==> src/rtl/codif_pkg.sv <==
// Shared definitions for the RV32I instruction encoder: type codes, opcodes,
// error codes and the NOP word used as the reset value of the output register.
package codif_pkg;

    typedef enum logic [2:0] {
        TIPO_I = 3'd0,
        TIPO_R = 3'd1,
        TIPO_S = 3'd2,
        TIPO_L = 3'd3,
        TIPO_B = 3'd4,
        TIPO_J = 3'd5
    } tipo_e;

    localparam logic [6:0] OP_I = 7'b0010011;
    localparam logic [6:0] OP_R = 7'b0110011;
    localparam logic [6:0] OP_S = 7'b0100011;
    localparam logic [6:0] OP_L = 7'b0000011;
    localparam logic [6:0] OP_B = 7'b1100011;
    localparam logic [6:0] OP_J = 7'b1101111;

    localparam logic [1:0] ERR_NONE = 2'b00;
    localparam logic [1:0] ERR_TIPO = 2'b01;
    localparam logic [1:0] ERR_IMM  = 2'b10;

    localparam logic [31:0] NOP = 32'h00000013;

    // Immediate-form shifts (slli/srli/srai) carry funct7 plus a 5-bit shamt.
    function automatic logic is_shift(input logic [2:0] f3);
        return (f3 == 3'b001) || (f3 == 3'b101);
    endfunction

endpackage

==> src/rtl/codificador_campos.sv <==
// Combinational field packer: builds the 32-bit RV32I word for one request and
// flags illegal types; immediate range checks exist only with CODIF_CHECK_IMM_EN.
module codificador_campos
    import codif_pkg::*;
(
    input  logic [2:0]  tipo_i,
    input  logic [4:0]  rd_i,
    input  logic [4:0]  rs1_i,
    input  logic [4:0]  rs2_i,
    input  logic [2:0]  funct3_i,
    input  logic [6:0]  funct7_i,
    input  logic [31:0] imm_i,
    output logic [31:0] instr_o,
    output logic        tipo_ok_o,
    output logic        imm_ok_o
);

    logic shift_s;
    assign shift_s = is_shift(funct3_i);

    // Field packing per instruction format
    always_comb begin
        instr_o   = NOP;
        tipo_ok_o = 1'b1;
        case (tipo_i)
            TIPO_I: begin
                if (shift_s) begin
                    instr_o = {funct7_i, imm_i[4:0], rs1_i, funct3_i, rd_i, OP_I};
                end else begin
                    instr_o = {imm_i[11:0], rs1_i, funct3_i, rd_i, OP_I};
                end
            end
            TIPO_R: instr_o = {funct7_i, rs2_i, rs1_i, funct3_i, rd_i, OP_R};
            TIPO_S: instr_o = {imm_i[11:5], rs2_i, rs1_i, funct3_i, imm_i[4:0], OP_S};
            TIPO_L: instr_o = {imm_i[11:0], rs1_i, funct3_i, rd_i, OP_L};
            TIPO_B: instr_o = {imm_i[12], imm_i[10:5], rs2_i, rs1_i, funct3_i,
                               imm_i[4:1], imm_i[11], OP_B};
            TIPO_J: instr_o = {imm_i[20], imm_i[10:1], imm_i[11], imm_i[19:12], rd_i, OP_J};
            default: tipo_ok_o = 1'b0;
        endcase
    end

`ifdef CODIF_CHECK_IMM_EN
    logic fits12_s, fits13_s, fits21_s;
    assign fits12_s = (imm_i[31:11] == {21{imm_i[11]}});
    assign fits13_s = (imm_i[31:12] == {20{imm_i[12]}});
    assign fits21_s = (imm_i[31:20] == {12{imm_i[20]}});

    // Immediate range and alignment per format
    always_comb begin
        imm_ok_o = 1'b1;
        case (tipo_i)
            TIPO_I: begin
                if (shift_s) begin
                    imm_ok_o = (imm_i[31:5] == 27'd0);
                end else begin
                    imm_ok_o = fits12_s;
                end
            end
            TIPO_S:  imm_ok_o = fits12_s;
            TIPO_L:  imm_ok_o = fits12_s;
            TIPO_B:  imm_ok_o = fits13_s && !imm_i[0];
            TIPO_J:  imm_ok_o = fits21_s && !imm_i[0];
            default: imm_ok_o = 1'b1;
        endcase
    end
`else
    // Without checks the upper immediate bits and bit 0 are silently dropped.
    logic unused_imm_s;
    assign unused_imm_s = ^{imm_i[31:21], imm_i[0]};
    assign imm_ok_o     = 1'b1;
`endif

endmodule

==> src/rtl/codificador_instr.sv <==
// Instruction encoder top: valid/ready intake, registered memory write port with
// auto-incrementing address, fill counter and error pulse. Macro: CODIF_CHECK_IMM_EN.
module codificador_instr
    import codif_pkg::*;
#(
    parameter int ADDR_W = 8,
    parameter int DEPTH  = 256,
    parameter int BASE   = 0
) (
    input  logic              clk_i,
    input  logic              rst_i,
    input  logic              clear_i,
    input  logic              valid_i,
    output logic              ready_o,
    input  logic [2:0]        tipo_i,
    input  logic [4:0]        rd_i,
    input  logic [4:0]        rs1_i,
    input  logic [4:0]        rs2_i,
    input  logic [2:0]        funct3_i,
    input  logic [6:0]        funct7_i,
    input  logic [31:0]       imm_i,
    output logic              we_o,
    output logic [ADDR_W-1:0] addr_o,
    output logic [31:0]       instr_o,
    output logic [ADDR_W:0]   count_o,
    output logic              full_o,
    output logic              err_o,
    output logic [1:0]        err_code_o
);

    localparam logic [ADDR_W:0]   DEPTH_C = (ADDR_W+1)'(DEPTH);
    localparam logic [ADDR_W-1:0] BASE_C  = ADDR_W'(BASE);

    logic [31:0]       word_s;
    logic              tipo_ok_s, imm_ok_s, accept_s;
    logic              we_q, we_d, full_q, full_d, err_q, err_d;
    logic [ADDR_W-1:0] addr_q, addr_d;
    logic [31:0]       instr_q, instr_d;
    logic [ADDR_W:0]   count_q, count_d, count_inc_s;
    logic [1:0]        code_q, code_d;

    codificador_campos u_campos (
        .tipo_i    (tipo_i),
        .rd_i      (rd_i),
        .rs1_i     (rs1_i),
        .rs2_i     (rs2_i),
        .funct3_i  (funct3_i),
        .funct7_i  (funct7_i),
        .imm_i     (imm_i),
        .instr_o   (word_s),
        .tipo_ok_o (tipo_ok_s),
        .imm_ok_o  (imm_ok_s)
    );

    assign ready_o     = !clear_i && !full_q;
    assign accept_s    = valid_i && ready_o;
    assign count_inc_s = count_q + (ADDR_W+1)'(1);

    // Next-state: clear wins over acceptance; address wraps modulo 2**ADDR_W
    always_comb begin
        we_d    = 1'b0;
        addr_d  = addr_q;
        instr_d = instr_q;
        count_d = count_q;
        full_d  = full_q;
        err_d   = 1'b0;
        code_d  = ERR_NONE;
        if (clear_i) begin
            count_d = '0;
            full_d  = 1'b0;
        end else if (accept_s) begin
            if (!tipo_ok_s) begin
                err_d  = 1'b1;
                code_d = ERR_TIPO;
            end else if (!imm_ok_s) begin
                err_d  = 1'b1;
                code_d = ERR_IMM;
            end else begin
                we_d    = 1'b1;
                addr_d  = BASE_C + count_q[ADDR_W-1:0];
                instr_d = word_s;
                count_d = count_inc_s;
                full_d  = (count_inc_s == DEPTH_C);
            end
        end else begin
            we_d = 1'b0;
        end
    end

    // State registers with synchronous reset
    always_ff @(posedge clk_i) begin
        if (rst_i) begin
            we_q    <= 1'b0;
            addr_q  <= '0;
            instr_q <= NOP;
            count_q <= '0;
            full_q  <= 1'b0;
            err_q   <= 1'b0;
            code_q  <= ERR_NONE;
        end else begin
            we_q    <= we_d;
            addr_q  <= addr_d;
            instr_q <= instr_d;
            count_q <= count_d;
            full_q  <= full_d;
            err_q   <= err_d;
            code_q  <= code_d;
        end
    end

    assign we_o       = we_q;
    assign addr_o     = addr_q;
    assign instr_o    = instr_q;
    assign count_o    = count_q;
    assign full_o     = full_q;
    assign err_o      = err_q;
    assign err_code_o = code_q;

endmodule

==> config.mk <==
export PLATFORM = asap7
export DESIGN_NAME = codificador_instr
export DESIGN_NICKNAME = d
export VERILOG_FILES = /design/src/rtl/codif_pkg.sv /design/src/rtl/codificador_campos.sv /design/src/rtl/codificador_instr.sv
export SDC_FILE = /design/constraint.sdc
export NUM_CORES = 1
export LEC_CHECK = 0
export BUFFER_PORTS_ARGS = -buffer_cell BUFx3_ASAP7_75t_R
export CAP_MARGIN = 20
export CORE_MARGIN = 1
export CORE_UTILIZATION = 51
export CORNER = BC
export CTS_BUF_LIST = BUFx2_ASAP7_75t_R
export CTS_CLUSTER_SIZE = 25
export DETAILED_ROUTE_END_ITERATION = 16
export PLACE_DENSITY = 0.83
export SYNTH_ARGS = -nofsm -noshare
export SYNTH_HDL_FRONTEND = slang
export SYNTH_SLANG_ARGS = --single-unit
==> constraint.sdc <==
# times in ps, capacitances in fF
create_clock -name clk_i -period 227 [get_ports clk_i]
set_clock_uncertainty 15 [all_clocks]
set_input_delay 11.35 -clock clk_i [delete_from_list [all_inputs] [get_ports clk_i]]
set_output_delay 11.35 -clock clk_i [all_outputs]
set_load 2 [all_outputs]
==> asap7_excerpts/config.mk <==
# Excerpt of asap7/config.mk
# A value set with ?= is a default, which the design's own settings replace.
export DONT_USE_CELLS          = *x1p*_ASAP7* *xp*_ASAP7*
export DONT_USE_CELLS          += SDF* ICG*
export IO_PLACER_H             ?= M4
export IO_PLACER_V             ?= M5
export PLACE_DENSITY ?= 0.60
export MIN_ROUTING_LAYER       ?= M2
export MIN_CLK_ROUTING_LAYER   ?= M4
export MAX_ROUTING_LAYER       ?= M7
==> asap7_excerpts/tech.lef <==
# Excerpt of asap7/lef/asap7_tech_1x_201209.lef
LAYER M1
  TYPE ROUTING ;
  DIRECTION VERTICAL ;
  PITCH 0.036 ;
  WIDTH 0.018 ;
END M1
LAYER M2
  TYPE ROUTING ;
  DIRECTION HORIZONTAL ;
  WIDTH 0.018 ;
  PITCH 0.045 0.036 ;
END M2
LAYER M3
  TYPE ROUTING ;
  DIRECTION VERTICAL ;
  PITCH 0.036 ;
  WIDTH 0.018 ;
END M3
LAYER M4
  TYPE ROUTING ;
  DIRECTION HORIZONTAL ;
  PITCH 0.048 ;
  WIDTH 0.024 ;
END M4
LAYER M5
  TYPE ROUTING ;
  DIRECTION VERTICAL ;
  PITCH 0.048 ;
  WIDTH 0.024 ;
END M5
LAYER M6
  TYPE ROUTING ;
  DIRECTION HORIZONTAL ;
  PITCH 0.064 ;
  WIDTH 0.032 ;
END M6
LAYER M7
  TYPE ROUTING ;
  DIRECTION VERTICAL ;
  PITCH 0.064 ;
  WIDTH 0.032 ;
  TYPE ROUTING ;
  DIRECTION VERTICAL ;
END M7
# Excerpt of asap7/lef/asap7sc7p5t_28_R_1x_220121a.lef
SITE asap7sc7p5t
  CLASS CORE ;
  SIZE 0.054 BY 0.270 ;
END asap7sc7p5t
==> asap7_excerpts/setRC.tcl <==
# Excerpt of asap7/setRC.tcl
# kohm/um and fF/um, for estimates until the routed wires are extracted.
set_layer_rc -layer M2 -resistance 4.62311E-02 -capacitance 1.84542E-01
set_layer_rc -layer M3 -resistance 3.63251E-02 -capacitance 1.53955E-01
set_layer_rc -layer M4 -resistance 2.03083E-02 -capacitance 1.89434E-01
set_layer_rc -layer M5 -resistance 1.93005E-02 -capacitance 1.71593E-01
set_layer_rc -layer M6 -resistance 1.18619E-02 -capacitance 1.76146E-01
set_layer_rc -layer M7 -resistance 1.25311E-02 -capacitance 1.47030E-01
set_wire_rc -signal -resistance 3.23151E-02 -capacitance 1.73323E-01
set_wire_rc -clock -resistance 5.13971E-02 -capacitance 1.44549E-01
==> asap7_excerpts/cells.lib <==
/* Parts of the Liberty data used for synthesis and timing (excerpt, values as in the source). It
   holds, for a selection of cell families, the type with the most total area after synthesis of run
   1. Some cells of the worst setup path after layout of run 1 are included. Some of that path's
   arcs have their delay table, in full. The other tables are samples, cut to their first index
   points. Units and nominal conditions, the same in each file, are given once. Everything else is
   left out. */
/* asap7/lib/NLDM/asap7sc7p5t_INVBUF_RVT_FF_nldm_220122.lib.gz */
library (asap7sc7p5t_INVBUF_RVT_FF_nldm_211120) {
  delay_model : table_lookup;
  capacitive_load_unit (1,ff);
  leakage_power_unit : "1pW";
  time_unit : "1ps";
  voltage_unit : "1V";
  nom_temperature : 0;
  nom_voltage : 0.77;
  operating_conditions (PVT_0P77V_0C) {
    process : 1;
    temperature : 0;
    voltage : 0.77;
  }
  lu_table_template (delay_template_7x7_x1) {
    variable_1 : input_net_transition;
    variable_2 : total_output_net_capacitance;
  }
  cell (BUFx2_ASAP7_75t_R) {
    area : 0.0729;
    pin (Y) {
      direction : output;
      function : "A";
      timing () {
        related_pin : "A";
        timing_sense : positive_unate;
        timing_type : combinational;
        cell_rise (delay_template_7x7_x1) {
          index_1 ("5, 10, 20, 40, 80, 160, 320");
          index_2 ("1.44, 2.88, 5.76, 11.52, 23.04, 46.08, 92.16");
          values ( \
            "12.833, 15.1458, 19.2469, 27.0069, 42.2618, 72.6543, 133.354", \
            "14.375, 16.6819, 20.7855, 28.5441, 43.7948, 74.1835, 134.892", \
            "17.1077, 19.4002, 23.4934, 31.2509, 46.5124, 76.8973, 137.61", \
            "20.8177, 23.184, 27.2907, 35.1222, 50.3904, 80.7705, 141.482", \
            "25.6039, 28.1015, 32.3042, 40.0777, 55.4388, 85.8452, 146.558", \
            "31.6728, 34.398, 38.8072, 46.5747, 61.8341, 92.0182, 152.527", \
            "38.4882, 41.6179, 46.4592, 54.3858, 69.8277, 100.137, 160.306" \
          );
        }
      }
    }
    pin (A) {
      direction : input;
      capacitance : 0.577042;
      rise_capacitance : 0.577042;
      fall_capacitance : 0.576706;
    }
  }
  cell (INVx1_ASAP7_75t_R) {
    area : 0.04374;
    leakage_power () {
      value : 32.6162;
    }
    pin (Y) {
      direction : output;
      function : "!A";
    }
    pin (A) {
      direction : input;
      capacitance : 0.683716;
      rise_capacitance : 0.683678;
      fall_capacitance : 0.683716;
    }
  }
}
/* asap7/lib/NLDM/asap7sc7p5t_OA_RVT_FF_nldm_211120.lib.gz */
library (asap7sc7p5t_OA_RVT_FF_nldm_211120) {
  power_lut_template (power_template_7x7_x1) {
    variable_1 : input_transition_time;
    variable_2 : total_output_net_capacitance;
  }
  cell (OA21x2_ASAP7_75t_R) {
    area : 0.10206;
    leakage_power () {
      value : 118.393;
    }
    pin (Y) {
      direction : output;
      function : "(A1 * B) + (A2 * B)";
      internal_power () {
        related_pin : "B";
        when : "(!A1 * A2)";
        rise_power (power_template_7x7_x1) {
          index_1 ("5, 10, 20");
          index_2 ("1.44, 2.88");
          values ( \
            "0.2211, 0.231332", \
            "0.215092, 0.224645", \
            "0.210249, 0.217085" \
          );
        }
      }
    }
    pin (A1) {
      direction : input;
      capacitance : 0.618357;
      rise_capacitance : 0.61012;
      fall_capacitance : 0.618357;
    }
    pin (A2) {
      direction : input;
      capacitance : 0.64849;
      rise_capacitance : 0.64849;
      fall_capacitance : 0.648421;
    }
    pin (B) {
      direction : input;
      capacitance : 0.636321;
      rise_capacitance : 0.636321;
      fall_capacitance : 0.629252;
    }
  }
}
/* asap7/lib/NLDM/asap7sc7p5t_SEQ_RVT_FF_nldm_220123.lib */
library (asap7sc7p5t_SEQ_RVT_FF_nldm_220123) {
  lu_table_template (delay_template_7x7) {
    variable_1 : input_net_transition;
    variable_2 : total_output_net_capacitance;
  }
  power_lut_template (passive_power_template_7x1) {
    variable_1 : input_transition_time;
  }
  cell (DFFHQNx1_ASAP7_75t_R) {
    area : 0.2916;
    leakage_power () {
      value : 150.698;
    }
    pin (QN) {
      direction : output;
      function : "IQN";
      timing () {
        related_pin : "CLK";
        timing_sense : non_unate;
        timing_type : rising_edge;
        cell_rise (delay_template_7x7) {
          index_1 ("5, 10, 20, 40, 80, 160, 320");
          index_2 ("0.72, 1.44, 2.88, 5.76, 11.52, 23.04, 46.08");
          values ( \
            "33.7549, 37.0862, 42.5329, 51.6495, 67.6078, 98.0141, 158.312", \
            "35.3278, 38.6193, 44.0722, 53.2093, 69.1807, 99.5755, 159.863", \
            "37.8917, 41.225, 46.6707, 55.7888, 71.7458, 102.15, 162.447", \
            "41.5975, 44.9369, 50.3807, 59.4977, 75.4545, 105.863, 166.15", \
            "46.4214, 49.7606, 55.2055, 64.3239, 80.2705, 110.691, 170.977", \
            "52.6827, 56.0193, 61.4665, 70.5944, 86.5556, 116.977, 177.287", \
            "60.1412, 63.481, 68.9239, 78.0464, 94.0076, 124.42, 184.711" \
          );
        }
      }
    }
    pin (CLK) {
      direction : input;
      capacitance : 0.52201;
      rise_capacitance : 0.517449;
      fall_capacitance : 0.52201;
      internal_power () {
        when : "(!D * !QN)";
        fall_power (passive_power_template_7x1) {
          index_1 ("5, 10");
          values ( \
            "0.729938, 0.724046" \
          );
        }
      }
    }
    pin (D) {
      direction : input;
      capacitance : 0.62135;
      rise_capacitance : 0.62135;
      fall_capacitance : 0.619256;
    }
    ff (IQN,IQNN) {
      clocked_on : "CLK";
      next_state : "!D";
    }
  }
}
The excerpt's cells in the synthesized netlist of run 1
Cells by type: DFFHQNx1 (count 49, total area 14.288 um2); OA21x2 (count 30, total area 3.062 um2); INVx1 (count 56, total area 2.449 um2); BUFx2 (count 11, total area 0.802 um2); types not in the excerpt (31) (count 161, total area 17.656 um2); all cells (count 307, total area 38.258 um2).

Cell delays on the worst setup path of the routed design of run 1
Extracted parasitics: loads include the wires, and delays are computed at the effective capacitance, not at the whole load.

Path type: flip-flop to flip-flop. Clock arrival at the launching flip-flop: 41.2 ps.

Arcs: DFFHQNx1 (arc CLK to QN, transitions rise to rise, input wire delay 0.0 ps, input slew 32.5 ps, fanout 5, load 4.14 fF, cell delay 52.9 ps, arrival at the output 94.1 ps); INVx2 (arc A to Y, transitions rise to fall, input wire delay 0.3 ps, input slew 34.0 ps, fanout 5, load 3.79 fF, cell delay 13.4 ps, arrival at the output 107.7 ps); OR5x1 (arc A to Y, transitions fall to fall, input wire delay 0.2 ps, input slew 17.5 ps, fanout 1, load 0.75 fF, cell delay 27.8 ps, arrival at the output 135.7 ps); BUFx3 (arc A to Y, transitions fall to fall, input wire delay 0.0 ps, input slew 11.7 ps, fanout 14, load 20.77 fF, cell delay 26.6 ps, arrival at the output 162.3 ps); OAI21x1 (arc B to Y, transitions fall to rise, input wire delay 5.6 ps, input slew 45.3 ps, fanout 1, load 1.45 fF, cell delay 12.8 ps, arrival at the output 180.7 ps); OA31x2 (arc B1 to Y, transitions rise to rise, input wire delay 0.2 ps, input slew 21.0 ps, fanout 1, load 0.90 fF, cell delay 23.2 ps, arrival at the output 204.2 ps); BUFx2 (arc A to Y, transitions rise to rise, input wire delay 0.1 ps, input slew 8.1 ps, fanout 1, load 0.72 fF, cell delay 12.6 ps, arrival at the output 216.9 ps).

Arrival: 216.9 ps. Data required time: 245.6 ps. Path slack: 28.6 ps.

==> summary.md, run 1 <==
| Metric | Value |
|---|---|
| Outcome | `completed` |
| Maximum vdd drop | `4060 µV` |
| Yosys cell types | `35` |
| Total chip power | `701 µW` |
| Total global routing overflow | `0` |
| TNS Setup | `0 ps` |
| Seq pwr share | `50.6%` |
| Via count | `3529` |
| Switching Fraction | `28.9%` |
| MaxCap Viol Count | `0` |
| DR vias/cell | `6.26` |
| Final worst path period need | `198 ps` |
| Post-layout util | `76.7%` |
| Setup WS post-layout | `28.6 ps` |
| Crit. End Element | `register` |
| FMAX | `5.04 GHz` |
| H-tree depth | `2` |
| Residual DRC | `0` |
| Fin crit share | `87.4%` |
| Root Buffer | `BUFx2` |
| Relative slew slack | `74.5%` |
| Largest net degree at the start of global routing | `30` |
| Share of cells above drive strength 1 | `59.4%` |
| # fillers | `323` |
| Clock Sinks | `49` |
| ANT nets after route | `0` |
| Nets | `566` |
| Mapped cell area | `38.3 µm²` |
| DIE AREA | `114 µm²` |
| Slew Limit Fails | `0` |
| Footprint of the multi-input gates | `19.0 µm²` |
| Clock Tree Buf Depth | `2` |
| Core ar. | `71.9 µm²` |
| Final hold violation count | `0` |
| Least-Margin Pin Slew | `81.7 ps` |
| Hpwl dp | `644 µm` |
| M3 routed WL | `496 µm` |
| Unrepaired setup endpoints after global routing | `no` |
| Num CTS Buffers | `5` |
| GP Congestion | `0.541` |
| Syn_area_per_cell | `0.125 µm²` |
| Post-synthesis sequential area ratio | `37.3%` |
| Worst hold-check path type | `primary input to register` |
| Diodes inserted | `0` |
| Total GRT Usage | `11.0%` |
| Vias in the first global route | `3446` |
| Die W | `10.7 µm` |
| Clock Power Share | `20.2%` |
| DR WL M4 | `122 µm` |
| Worst-Skew Late Latency | `41 ps` |
| CTS clk-pin slew, worst paths | `33 ps` |
| P_leak | `0.0355 µW` |
| Internal power | `499 µW` |
| Number of DRC markers in iteration 0 | `37` |
| Reg area | `14.3 µm²` |
| CP Data Required Time | `246 ps` |
| Cts repair resizes | `0` |
| Rows | `31` |
| IO Pins | `119` |
| Critical Path AT | `217 ps` |
| Flops & latches, synth | `49` |
| Height of the die | `10.7 µm` |
| Post-Route WL | `1000 µm` |
| Area Growth Syn to Fin | `44.1%` |
| Wl on M2 | `311 µm` |
| Initial Util | `53.2%` |
| First-pass GRT wire length | `1610 µm` |
| IO Port Bufs | `104` |
| Worst slack, placed | `39.2 ps` |
| DR pass1 iterations | `4` |
| CP max FO | `14` |
| PwrDens | `12700 mW/mm²` |
| Post-Syn Instances | `307` |
| TritonCTS clock tree | `done` |
| Cell area after layout | `55.1 µm²` |
| DP Area | `47.2 µm²` |
| Avg WL per Cell | `1.78 µm` |
| Setup CP Type | `register to register` |
| Combinational Power Share | `29.3%` |
| Startpoint types | `register` |
| # setup viols final | `0` |
| Sw Pwr | `203 µW` |
| Ys Warns | `1` |
[sequential cells by signal (all words and copies together), names as in the netlist]
name / flops
addr_o: 8
count_o: 9
err_code_o: 1
full_o: 1
instr_o: 29
we_o: 1
[kinds of logic after synthesis]
kind of cell / count (synthesis) / synth area share [%]
xor+xnor: 3 / 1.26
buf+inv: 80 / 12.8
simple gates: 67 / 15.9
flops: 49 / 37.3
fa+ha+maj: 1 / 0.343
other cells: 2 / 0.229
compound gates: 105 / 32.1
[cells in the mapped netlist, drive strengths merged]
library cell  number  area [µm²]
TIELO              1      0.0437
XNOR2              2       0.321
TIEHI              1      0.0437
NOR2               5       0.437
NAND2             16        1.40
AND5               2       0.233
AO221              1       0.146
BUF               23        2.41
MAJ                1       0.131
OAI21             19        2.22
DFFHQN            49        14.3
AOI211             2       0.350
AND2              18        1.63
OR5                2       0.233
XOR2               1       0.160
AO33               1       0.146
INV               57        2.51
OR3                3       0.262
AO32               8       0.933
AOI21              1       0.117
OA211             17        1.98
OR4                3       0.306
AND3              14        1.22
AND4               1       0.102
AO21              18        1.57
OA31               7        1.53
AOI221             1       0.204
OA21              30        3.06
OR2                3       0.262
[critical path, stage by stage, from the launching register on]
cell	delay, ps
DFFHQNx1	53
INVx2	13
OR5x1	28
BUFx3	27
OAI21x1	13
OA31x2	23
BUFx2	13
[final cells by class]
| type | count | area share [%] |
|---|---|---|
| clock buffer | 5 | 0.661 |
| tie | 3 | 0.238 |
| timing repair buffer | 210 | 30.7 |
| sequential | 49 | 25.9 |
| multi-input combinational | 176 | 34.4 |
| clock inverter | 2 | 0.265 |
| tap | 62 | 3.28 |
| inverter | 57 | 4.55 |
[timing repair]
item                                   CTS  global route
setup buffers                            0             0
setup endpoints to repair                0             0
endpoints found under the hold margin   34             1
hold buffers                           100             1
[per-stage QoR]
stage               hold slack, ps  cells
finish                        1.77    564
global route                 0.677    564
CTS                         0.0552    563
detailed placement            17.1    456
global placement              16.4    456
floorplan                     4.73    308
[power by group through the flow]
stage	combinational, µW	sequential, µW	clock (µW)
floorplan	110	366	0
global placement	161	367	0
detailed placement	163	367	0
CTS	202	355	143
global route	213	356	150
finish	205	355	141
[path summary, 6_finish.rpt]
| kind | start | slack (ps) | cells past startpoint | to |
|---|---|---|---|---|
| worst min-delay path | clear_i | 2 | 4 | count_o[7] |
| worst min register to register | instr_o[6] | 27 | 1 | instr_o[6] |
| worst max register to register | full_o | 29 | 6 | instr_o[31] |
| worst max-delay path | full_o | 29 | 6 | instr_o[31] |
[cells in the final DEF, fill, tap and decap left out, types with 2 or more instances in the layout]
master    Yosys  routed
OR4x1         3       3
AO21x1       18      18
AOI211x1      2       2
DFFHQNx1     49      49
OA31x2        7       7
AND3x1       14      14
OR5x1         2       2
AO32x1        8       8
BUFx3         4     109
OR2x2         3       3
OAI21x1      19      19
OA21x2       30      30
NAND2x1      16      16
TIEHIx1       1       2
NOR2x1        5       5
BUFx2        11     106
AND5x1        2       2
XNOR2x2       2       2
OR3x1         3       3
AND2x2       17      17
INVx1        56      56
OA211x2      17      17
INVx2         1       2
[metal layers]
layer	track usage, %	part of all wire [%]	vias up
M1	-	-	1416
M2	21.4	31	1798
M3	23.6	49	244
M4	3.93	12	71
M5	4.65	7.2	0
M6	0	0	0
M7	0	0	-
(Power assumes the default switching activity.)
==> inputs of run 2 (changes only) <==
==> constraint.sdc (replaced) <==
# times in ps, capacitances in fF
create_clock -name clk_i -period 227 [get_ports clk_i]
set_clock_uncertainty 15 [all_clocks]
set_input_delay 22.7 -clock clk_i [delete_from_list [all_inputs] [get_ports clk_i]]
set_output_delay 22.7 -clock clk_i [all_outputs]
set_load 2 [all_outputs]
==> run 2 against run 1 <==
Cell count fell by 7.3%. Power shrank 1.7%. Setup slack gained 3.2 ps. Highest routed layer unchanged. Utilization fell by 4.2 points. Critical path depth stayed put. Critical endpoint is now instr_o[21]. Register-to-register slack gained 3 ps. Clock-buffer cell count grew 1. Cell area decreased by 5.4%. Sequential share of layout area rose by 1.5 points.
==> summary.md, run 2 (synthesized netlist as in run 1, its figures left out) <==
| Metric | Value |
|---|---|
| Top delay family on crit path | `buffers and inverters` |
| Startpoint types | `register` |
| CP cell instances | `INVx2 -> OR4x1 -> BUFx3 -> AO21x1 -> OA21x2 -> BUFx2` |
| Hold path depth | `4 (unchanged)` |
| Clock Sinks | `49 (unchanged)` |
| DR vias/cell | `6.33 (+1.1%)` |
| Footprint of the multi-input gates | `19.0 µm² (unchanged)` |
| Nets | `524 (-7.4%)` |
| Unrepaired setup endpoints after global routing | `no` |
| Worst hold-check path type | `primary input to register` |
| Critical Path AT | `223 ps (+7 ps)` |
| DR pass1 iterations | `3 (-1)` |
| Residual DRC | `0 (unchanged)` |
| ANT nets after route | `0 (unchanged)` |
| Root Buffer | `BUFx2` |
| Crit path depth | `6 (unchanged)` |
| Most frequent cells in the layout | `BUFx3 (109), BUFx2 (65), INVx1 (56)` |
| IO Port Bufs | `104 (unchanged)` |
| Post-Route WL | `910 µm (-9.3%)` |
| Final hold violation count | `0 (unchanged)` |
| # fillers | `361 (+12%)` |
| FF-to-FF path depth | `6 (unchanged)` |
| Hpwl dp | `642 µm (-0.39%)` |
| Share of cells above drive strength 1 | `55.7% (-3.6 points)` |
| Final worst path period need | `195 ps (-3.24 ps)` |
| Worst path slowest cell | `DFFHQNx1` |
| Combinational Power Share | `27.2% (-2.1 points)` |
| WP buf/inv | `3 (unchanged)` |
| Worst R2R Start | `full_o` |
| Sw Pwr | `198 µW (-2.4%)` |
| Die W | `10.7 µm (unchanged)` |
| TNS Setup | `0 ps (unchanged)` |
| Clock Power Share | `21.4% (+1.2 points)` |
| Total global routing overflow | `0 (unchanged)` |
| Leading cell type in the layout, fill and taps excluded | `BUFx3` |
| Worst-Skew Late Latency | `42 ps (about the same)` |
| Clock Tree Buf Depth | `2 (unchanged)` |
| Least-Margin Pin Slew | `99.4 ps (+17.6 ps)` |
| Rows | `31 (unchanged)` |
| Crit. End Element | `register` |
| Worst setup startpoint | `full_o` |
| Vias in the first global route | `3155 (-8.4%)` |
| Worst R2R Setup Slack | `32 ps (+3 ps)` |
| Num CTS Buffers | `5 (unchanged)` |
| Area Growth Syn to Fin | `36.2%` |
| # setup viols final | `0 (unchanged)` |
| TritonCTS clock tree | `done` |
| DIE AREA | `114 µm² (unchanged)` |
| Switching Fraction | `28.7% (-0.22 points)` |
| PwrDens | `13200 mW/mm² (+4.0%)` |
| Reg2reg end | `instr_o[21]` |
| MaxCap Viol Count | `0 (unchanged)` |
| Largest net degree at the start of global routing | `26 (-13%)` |
| CP Capture Point | `instr_o[21]` |
| P_leak | `0.0335 µW (-5.7%)` |
| Relative slew slack | `68.9% (-5.5 points)` |
| CP Data Required Time | `255 ps (+10 ps)` |
| Fin crit share | `86.0% (-1.4 points)` |
| Hold_sp | `rs2_i[2]` |
| Maximum vdd drop | `3780 µV (-6.9%)` |
| Setup CP Type | `register to register` |
| Total GRT Usage | `9.65% (-1.4 points)` |
| FMAX | `5.12 GHz (+1.7%)` |
| Core ar. | `71.9 µm² (unchanged)` |
| CP max FO | `23 (+9)` |
| CTS clk-pin slew, worst paths | `34 ps (about the same)` |
| Via count | `3308 (-6.3%)` |
| Reg area | `14.3 µm² (unchanged)` |
| Number of DRC markers in iteration 0 | `79 (+110%)` |
| Initial Util | `53.2% (unchanged)` |
| Outcome | `completed` |
| Post-Layout Cell Count | `523 (-7.3%)` |
| Slew Limit Fails | `0 (unchanged)` |
| Worst path max stage delay | `53 ps (about the same)` |
| H-tree depth | `2 (unchanged)` |
| Placed Cells | `456 (unchanged)` |
| Post-layout util | `72.5% (-4.2 points)` |
| Internal power | `492 µW (-1.3%)` |
| Diodes inserted | `0 (unchanged)` |
| First-pass GRT wire length | `1420 µm (-12%)` |
| Seq pwr share | `51.4% (+0.8 points)` |
| GP Congestion | `0.540 (-0.11%)` |
| IO Pins | `119 (unchanged)` |
| Avg WL per Cell | `1.74 µm (-2.2%)` |
| Height of the die | `10.7 µm (unchanged)` |
| Number of flip-flops in the largest register | `29 (unchanged)` |
-- run 2: cell types whose count changed in the layout (fill, tap and decap cells not counted), sizes merged --
cell	previous run	this run
BUF	215	174
-- run 2: worst min path at each step --
stage,end,slack [ps]
global placement,instr_o[6],26
detailed placement,instr_o[6],26
global route,instr_o[31],0.1
finish,instr_o[22],2
CTS,count_o[0],0.2
floorplan,instr_o[20],16
-- run 2: layer usage --
layer / wire length, µm / GRT usage [%] / up-vias
M1: - / - / 1333
M3: 429 / 19.3 / 231
M4: 107 / 3.97 / 59
M2: 313 / 19.9 / 1685
M6: 0 / 0 / 0
M5: 60 / 4.01 / 0
M7: 0 / 0 / -
-- run 2: metrics by stage --
| stage | power (µW) | setup slack [ps] | hold slack (ps) | area, µm² |
|---|---|---|---|---|
| 4_1_cts | 688 | 33.8 | 0.157 | 52.0 |
| 3_3_place_gp | 528 | 35.3 | 25.5 | 47.2 |
| 5_1_grt | 708 | 26.9 | 0.129 | 52.1 |
| 2_1_floorplan | 476 | 49.3 | 16.1 | 38.3 |
| 6_report | 690 | 31.9 | 1.63 | 52.1 |
| 3_5_place_dp | 530 | 33.3 | 26.2 | 47.2 |
-- run 2: timing repair --
item | CTS | global route
hold buffers | 57 | 2
setup buffers | 0 | 0
gates resized for setup | 0 | 0
hold endpoints to repair | 29 | 2
-- run 2: final cells by class --
type,count,share of cell area (%)
tie cells,3,0.252
inverters,57,4.81
multi-input cells,176,36.4
clock inverters,2,0.252
well taps,62,3.47
repair buffers,168,26.6
flip-flops and latches,49,27.4
clock buffers,6,0.839
-- run 2: tightest hold or removal path, cell delays in order --
cell and delay (ps):
BUFx3 10, AO21x1 13, OA21x2 16, BUFx2 12
-- run 2: power groups by stage --
stage	registers [µW]	logic, µW	clock network (µW)
detailed placement	367	163	0
finish	355	188	148
CTS	355	185	148
global route	356	195	157
floorplan	366	110	0
global placement	367	161	0
==> inputs of run 3 (changes only) <==
--- a/config.mk
+++ b/config.mk
@@ -5,12 +5,12 @@
 export SDC_FILE = /design/constraint.sdc
 export NUM_CORES = 1
 export LEC_CHECK = 0
-export BUFFER_PORTS_ARGS = -buffer_cell BUFx3_ASAP7_75t_R
+export BUFFER_PORTS_ARGS = -buffer_cell BUFx2_ASAP7_75t_R
 export CAP_MARGIN = 20
 export CORE_MARGIN = 1
 export CORE_UTILIZATION = 51
 export CORNER = BC
-export CTS_BUF_LIST = BUFx2_ASAP7_75t_R
+export CTS_BUF_LIST = BUFx2_ASAP7_75t_R BUFx4_ASAP7_75t_R BUFx8_ASAP7_75t_R
 export CTS_CLUSTER_SIZE = 25
 export DETAILED_ROUTE_END_ITERATION = 16
 export PLACE_DENSITY = 0.83
==> run 3 against run 2 <==
Sequential power is essentially flat. Cell area fell by 2.9%. Setup slack about the same. Register-to-register slack barely moved. Non-clock buffer count fell by 2. Worst hold slack improved by 2.1 ps. Routed wire length fell by 0.99%. First-iteration DRC count stayed put. Highest routed layer unchanged.
==> summary.md, run 3 (synthesized netlist as in run 1, its figures left out) <==
| Metric | Value |
|---|---|
| Max Used Layer | `M5` |
| Startpoint types | `register` |
| TritonCTS clock tree | `done` |
| Worst R2R Start | `full_o` |
| # fillers | `404 (+12%)` |
| Hold path depth | `4 (unchanged)` |
| Hold_sp | `rs2_i[4]` |
| Clock Tree Buf Depth | `2 (unchanged)` |
| Share of cells above drive strength 1 | `55.6% (-0.19 points)` |
| Hpwl dp | `652 µm (+1.7%)` |
| H-tree depth | `2 (unchanged)` |
| Unrepaired setup endpoints after global routing | `no` |
| Hold_buf cts | `44 (-23%)` |
| Diodes inserted | `0 (unchanged)` |
| Post-Layout Cell Count | `521 (-0.38%)` |
| Area Growth Syn to Fin | `32.2%` |
| Worst-Skew Late Latency | `42 ps (about the same)` |
| Rows | `31 (unchanged)` |
| IO Port Bufs | `104 (unchanged)` |
| Most frequent cells in the layout | `BUFx2 (165), INVx1 (56), DFFHQNx1 (49)` |
| Num CTS Buffers | `5 (unchanged)` |
| Worst hold endpoint | `instr_o[24]` |
| Root Buffer | `BUFx2` |
| IO Pins | `119 (unchanged)` |
| Worst hold-check path type | `primary input to register` |
| Via count | `3265 (-1.3%)` |
| Core ar. | `71.9 µm² (unchanged)` |
| Reg2reg end | `instr_o[24]` |
| Leading cell type in the layout, fill and taps excluded | `BUFx2` |
| Nets | `522 (-0.38%)` |
| Post-layout util | `70.4% (-2.1 points)` |
| Relative slew slack | `67.9% (-1.1 points)` |
| Fin crit share | `86.0% (about the same)` |
| Total global routing overflow | `0 (unchanged)` |
| Setup CP Type | `register to register` |
| DR WL M4 | `98 µm (-8.4%)` |
| GP Congestion | `0.544 (+0.76%)` |
| Initial Util | `53.2% (unchanged)` |
| # setup viols final | `0 (unchanged)` |
| DR pass1 iterations | `3 (unchanged)` |
| Vias in the first global route | `3151 (-0.13%)` |
| FMAX | `5.12 GHz (about the same)` |
| Die W | `10.7 µm (unchanged)` |
| M3 routed WL | `431 µm (+0.47%)` |
| Height of the die | `10.7 µm (unchanged)` |
| FF-to-FF path depth | `6 (unchanged)` |
| Total GRT Usage | `9.41% (-0.24 points)` |
| Outcome | `completed` |
| Post-Route WL | `901 µm (-0.99%)` |
| Total chip power | `692 µW (+0.25%)` |
| Residual DRC | `0 (unchanged)` |
| Number of DRC markers in iteration 0 | `79 (unchanged)` |
| Critical Path AT | `223 ps (about the same)` |
| DR vias/cell | `6.27 (-0.92%)` |
| Worst R2R Setup Slack | `32 ps (about the same)` |
| Wl on M2 | `307 µm (-1.9%)` |
| Slew Limit Fails | `0 (unchanged)` |
| PwrDens | `13700 mW/mm² (+3.3%)` |
| Setup bufs post-CTS | `0 (unchanged)` |
| DIE AREA | `114 µm² (unchanged)` |
| Cts repair resizes | `0 (unchanged)` |
| Number of flip-flops in the largest register | `29 (unchanged)` |
| Least-Margin Pin Slew | `103 ps (+3.43 ps)` |
| CP Data Required Time | `255 ps (about the same)` |
| MaxCap Viol Count | `0 (unchanged)` |
| Largest net degree at the start of global routing | `26 (unchanged)` |
| ANT nets after route | `0 (unchanged)` |
| First-pass GRT wire length | `1380 µm (-2.8%)` |
| Crit. End Element | `register` |
| TNS Setup | `0 ps (unchanged)` |
| Placed Cells | `458 (+0.44%)` |
| CTS clk-pin slew, worst paths | `31 ps (-3 ps)` |
| Final hold violation count | `0 (unchanged)` |
| Maximum vdd drop | `3560 µV (-5.8%)` |
| Avg WL per Cell | `1.73 µm (-0.61%)` |
| Final worst path period need | `195 ps (+0.0330 ps)` |
| Clock Sinks | `49 (unchanged)` |
| P_leak | `0.0309 µW (-7.8%)` |
| CP max FO | `23 (unchanged)` |
[run 3: through the flow]
step	area [µm²]	hold WS, ps	setup WS (ps)
after floorplan	38.3	16.1	49.3
after global placement	45.9	25.5	26.9
after detailed placement	45.9	26.9	28.7
after CTS	49.8	0.205	34.9
after global routing	50.6	1.53	26.5
final	50.6	3.71	31.8
[run 3: worst max-delay path by stage]
stage,from,end
detailed placement,rst_i,instr_o[11]
finish,full_o,instr_o[24]
floorplan,full_o,instr_o[29]
global placement,rst_i,instr_o[10]
CTS,full_o,instr_o[25]
global route,full_o,instr_o[29]
[run 3: cell type report]
class | instances | area (µm²) | area share [%]
Clock inverter | 1 | 0.0729 | 0.144
Tap cell | 62 | 1.81 | 3.57
Multi-Input combinational cell | 176 | 19.0 | 37.5
Clock buffer | 7 | 0.612 | 1.21
Inverter | 57 | 2.51 | 4.96
Timing Repair Buffer | 166 | 12.2 | 24.1
Tie cell | 3 | 0.131 | 0.259
Sequential cell | 49 | 14.3 | 28.2
[run 3: metal layers]
layer / GRT usage (%) / vias to the layer above
M5: 3.53 / 0
M6: 0 / 0
M3: 19.5 / 197
M2: 18.7 / 1672
M7: 0 / -
M4: 4.11 / 67
M1: - / 1329
[run 3: report_power, final]
part | total [µW] | internal, µW | switching, µW
clock network | 164 | 58.1 | 106
logic | 173 | 94.0 | 79.1
registers | 355 | 345 | 10.0
[run 3: critical path, cell delays in order (launching register included)]
cell	delay (ps)
DFFHQNx1	52
INVx2	13
OR4x1	28
BUFx3	29
AO21x1	23
OA21x2	17
BUFx2	13
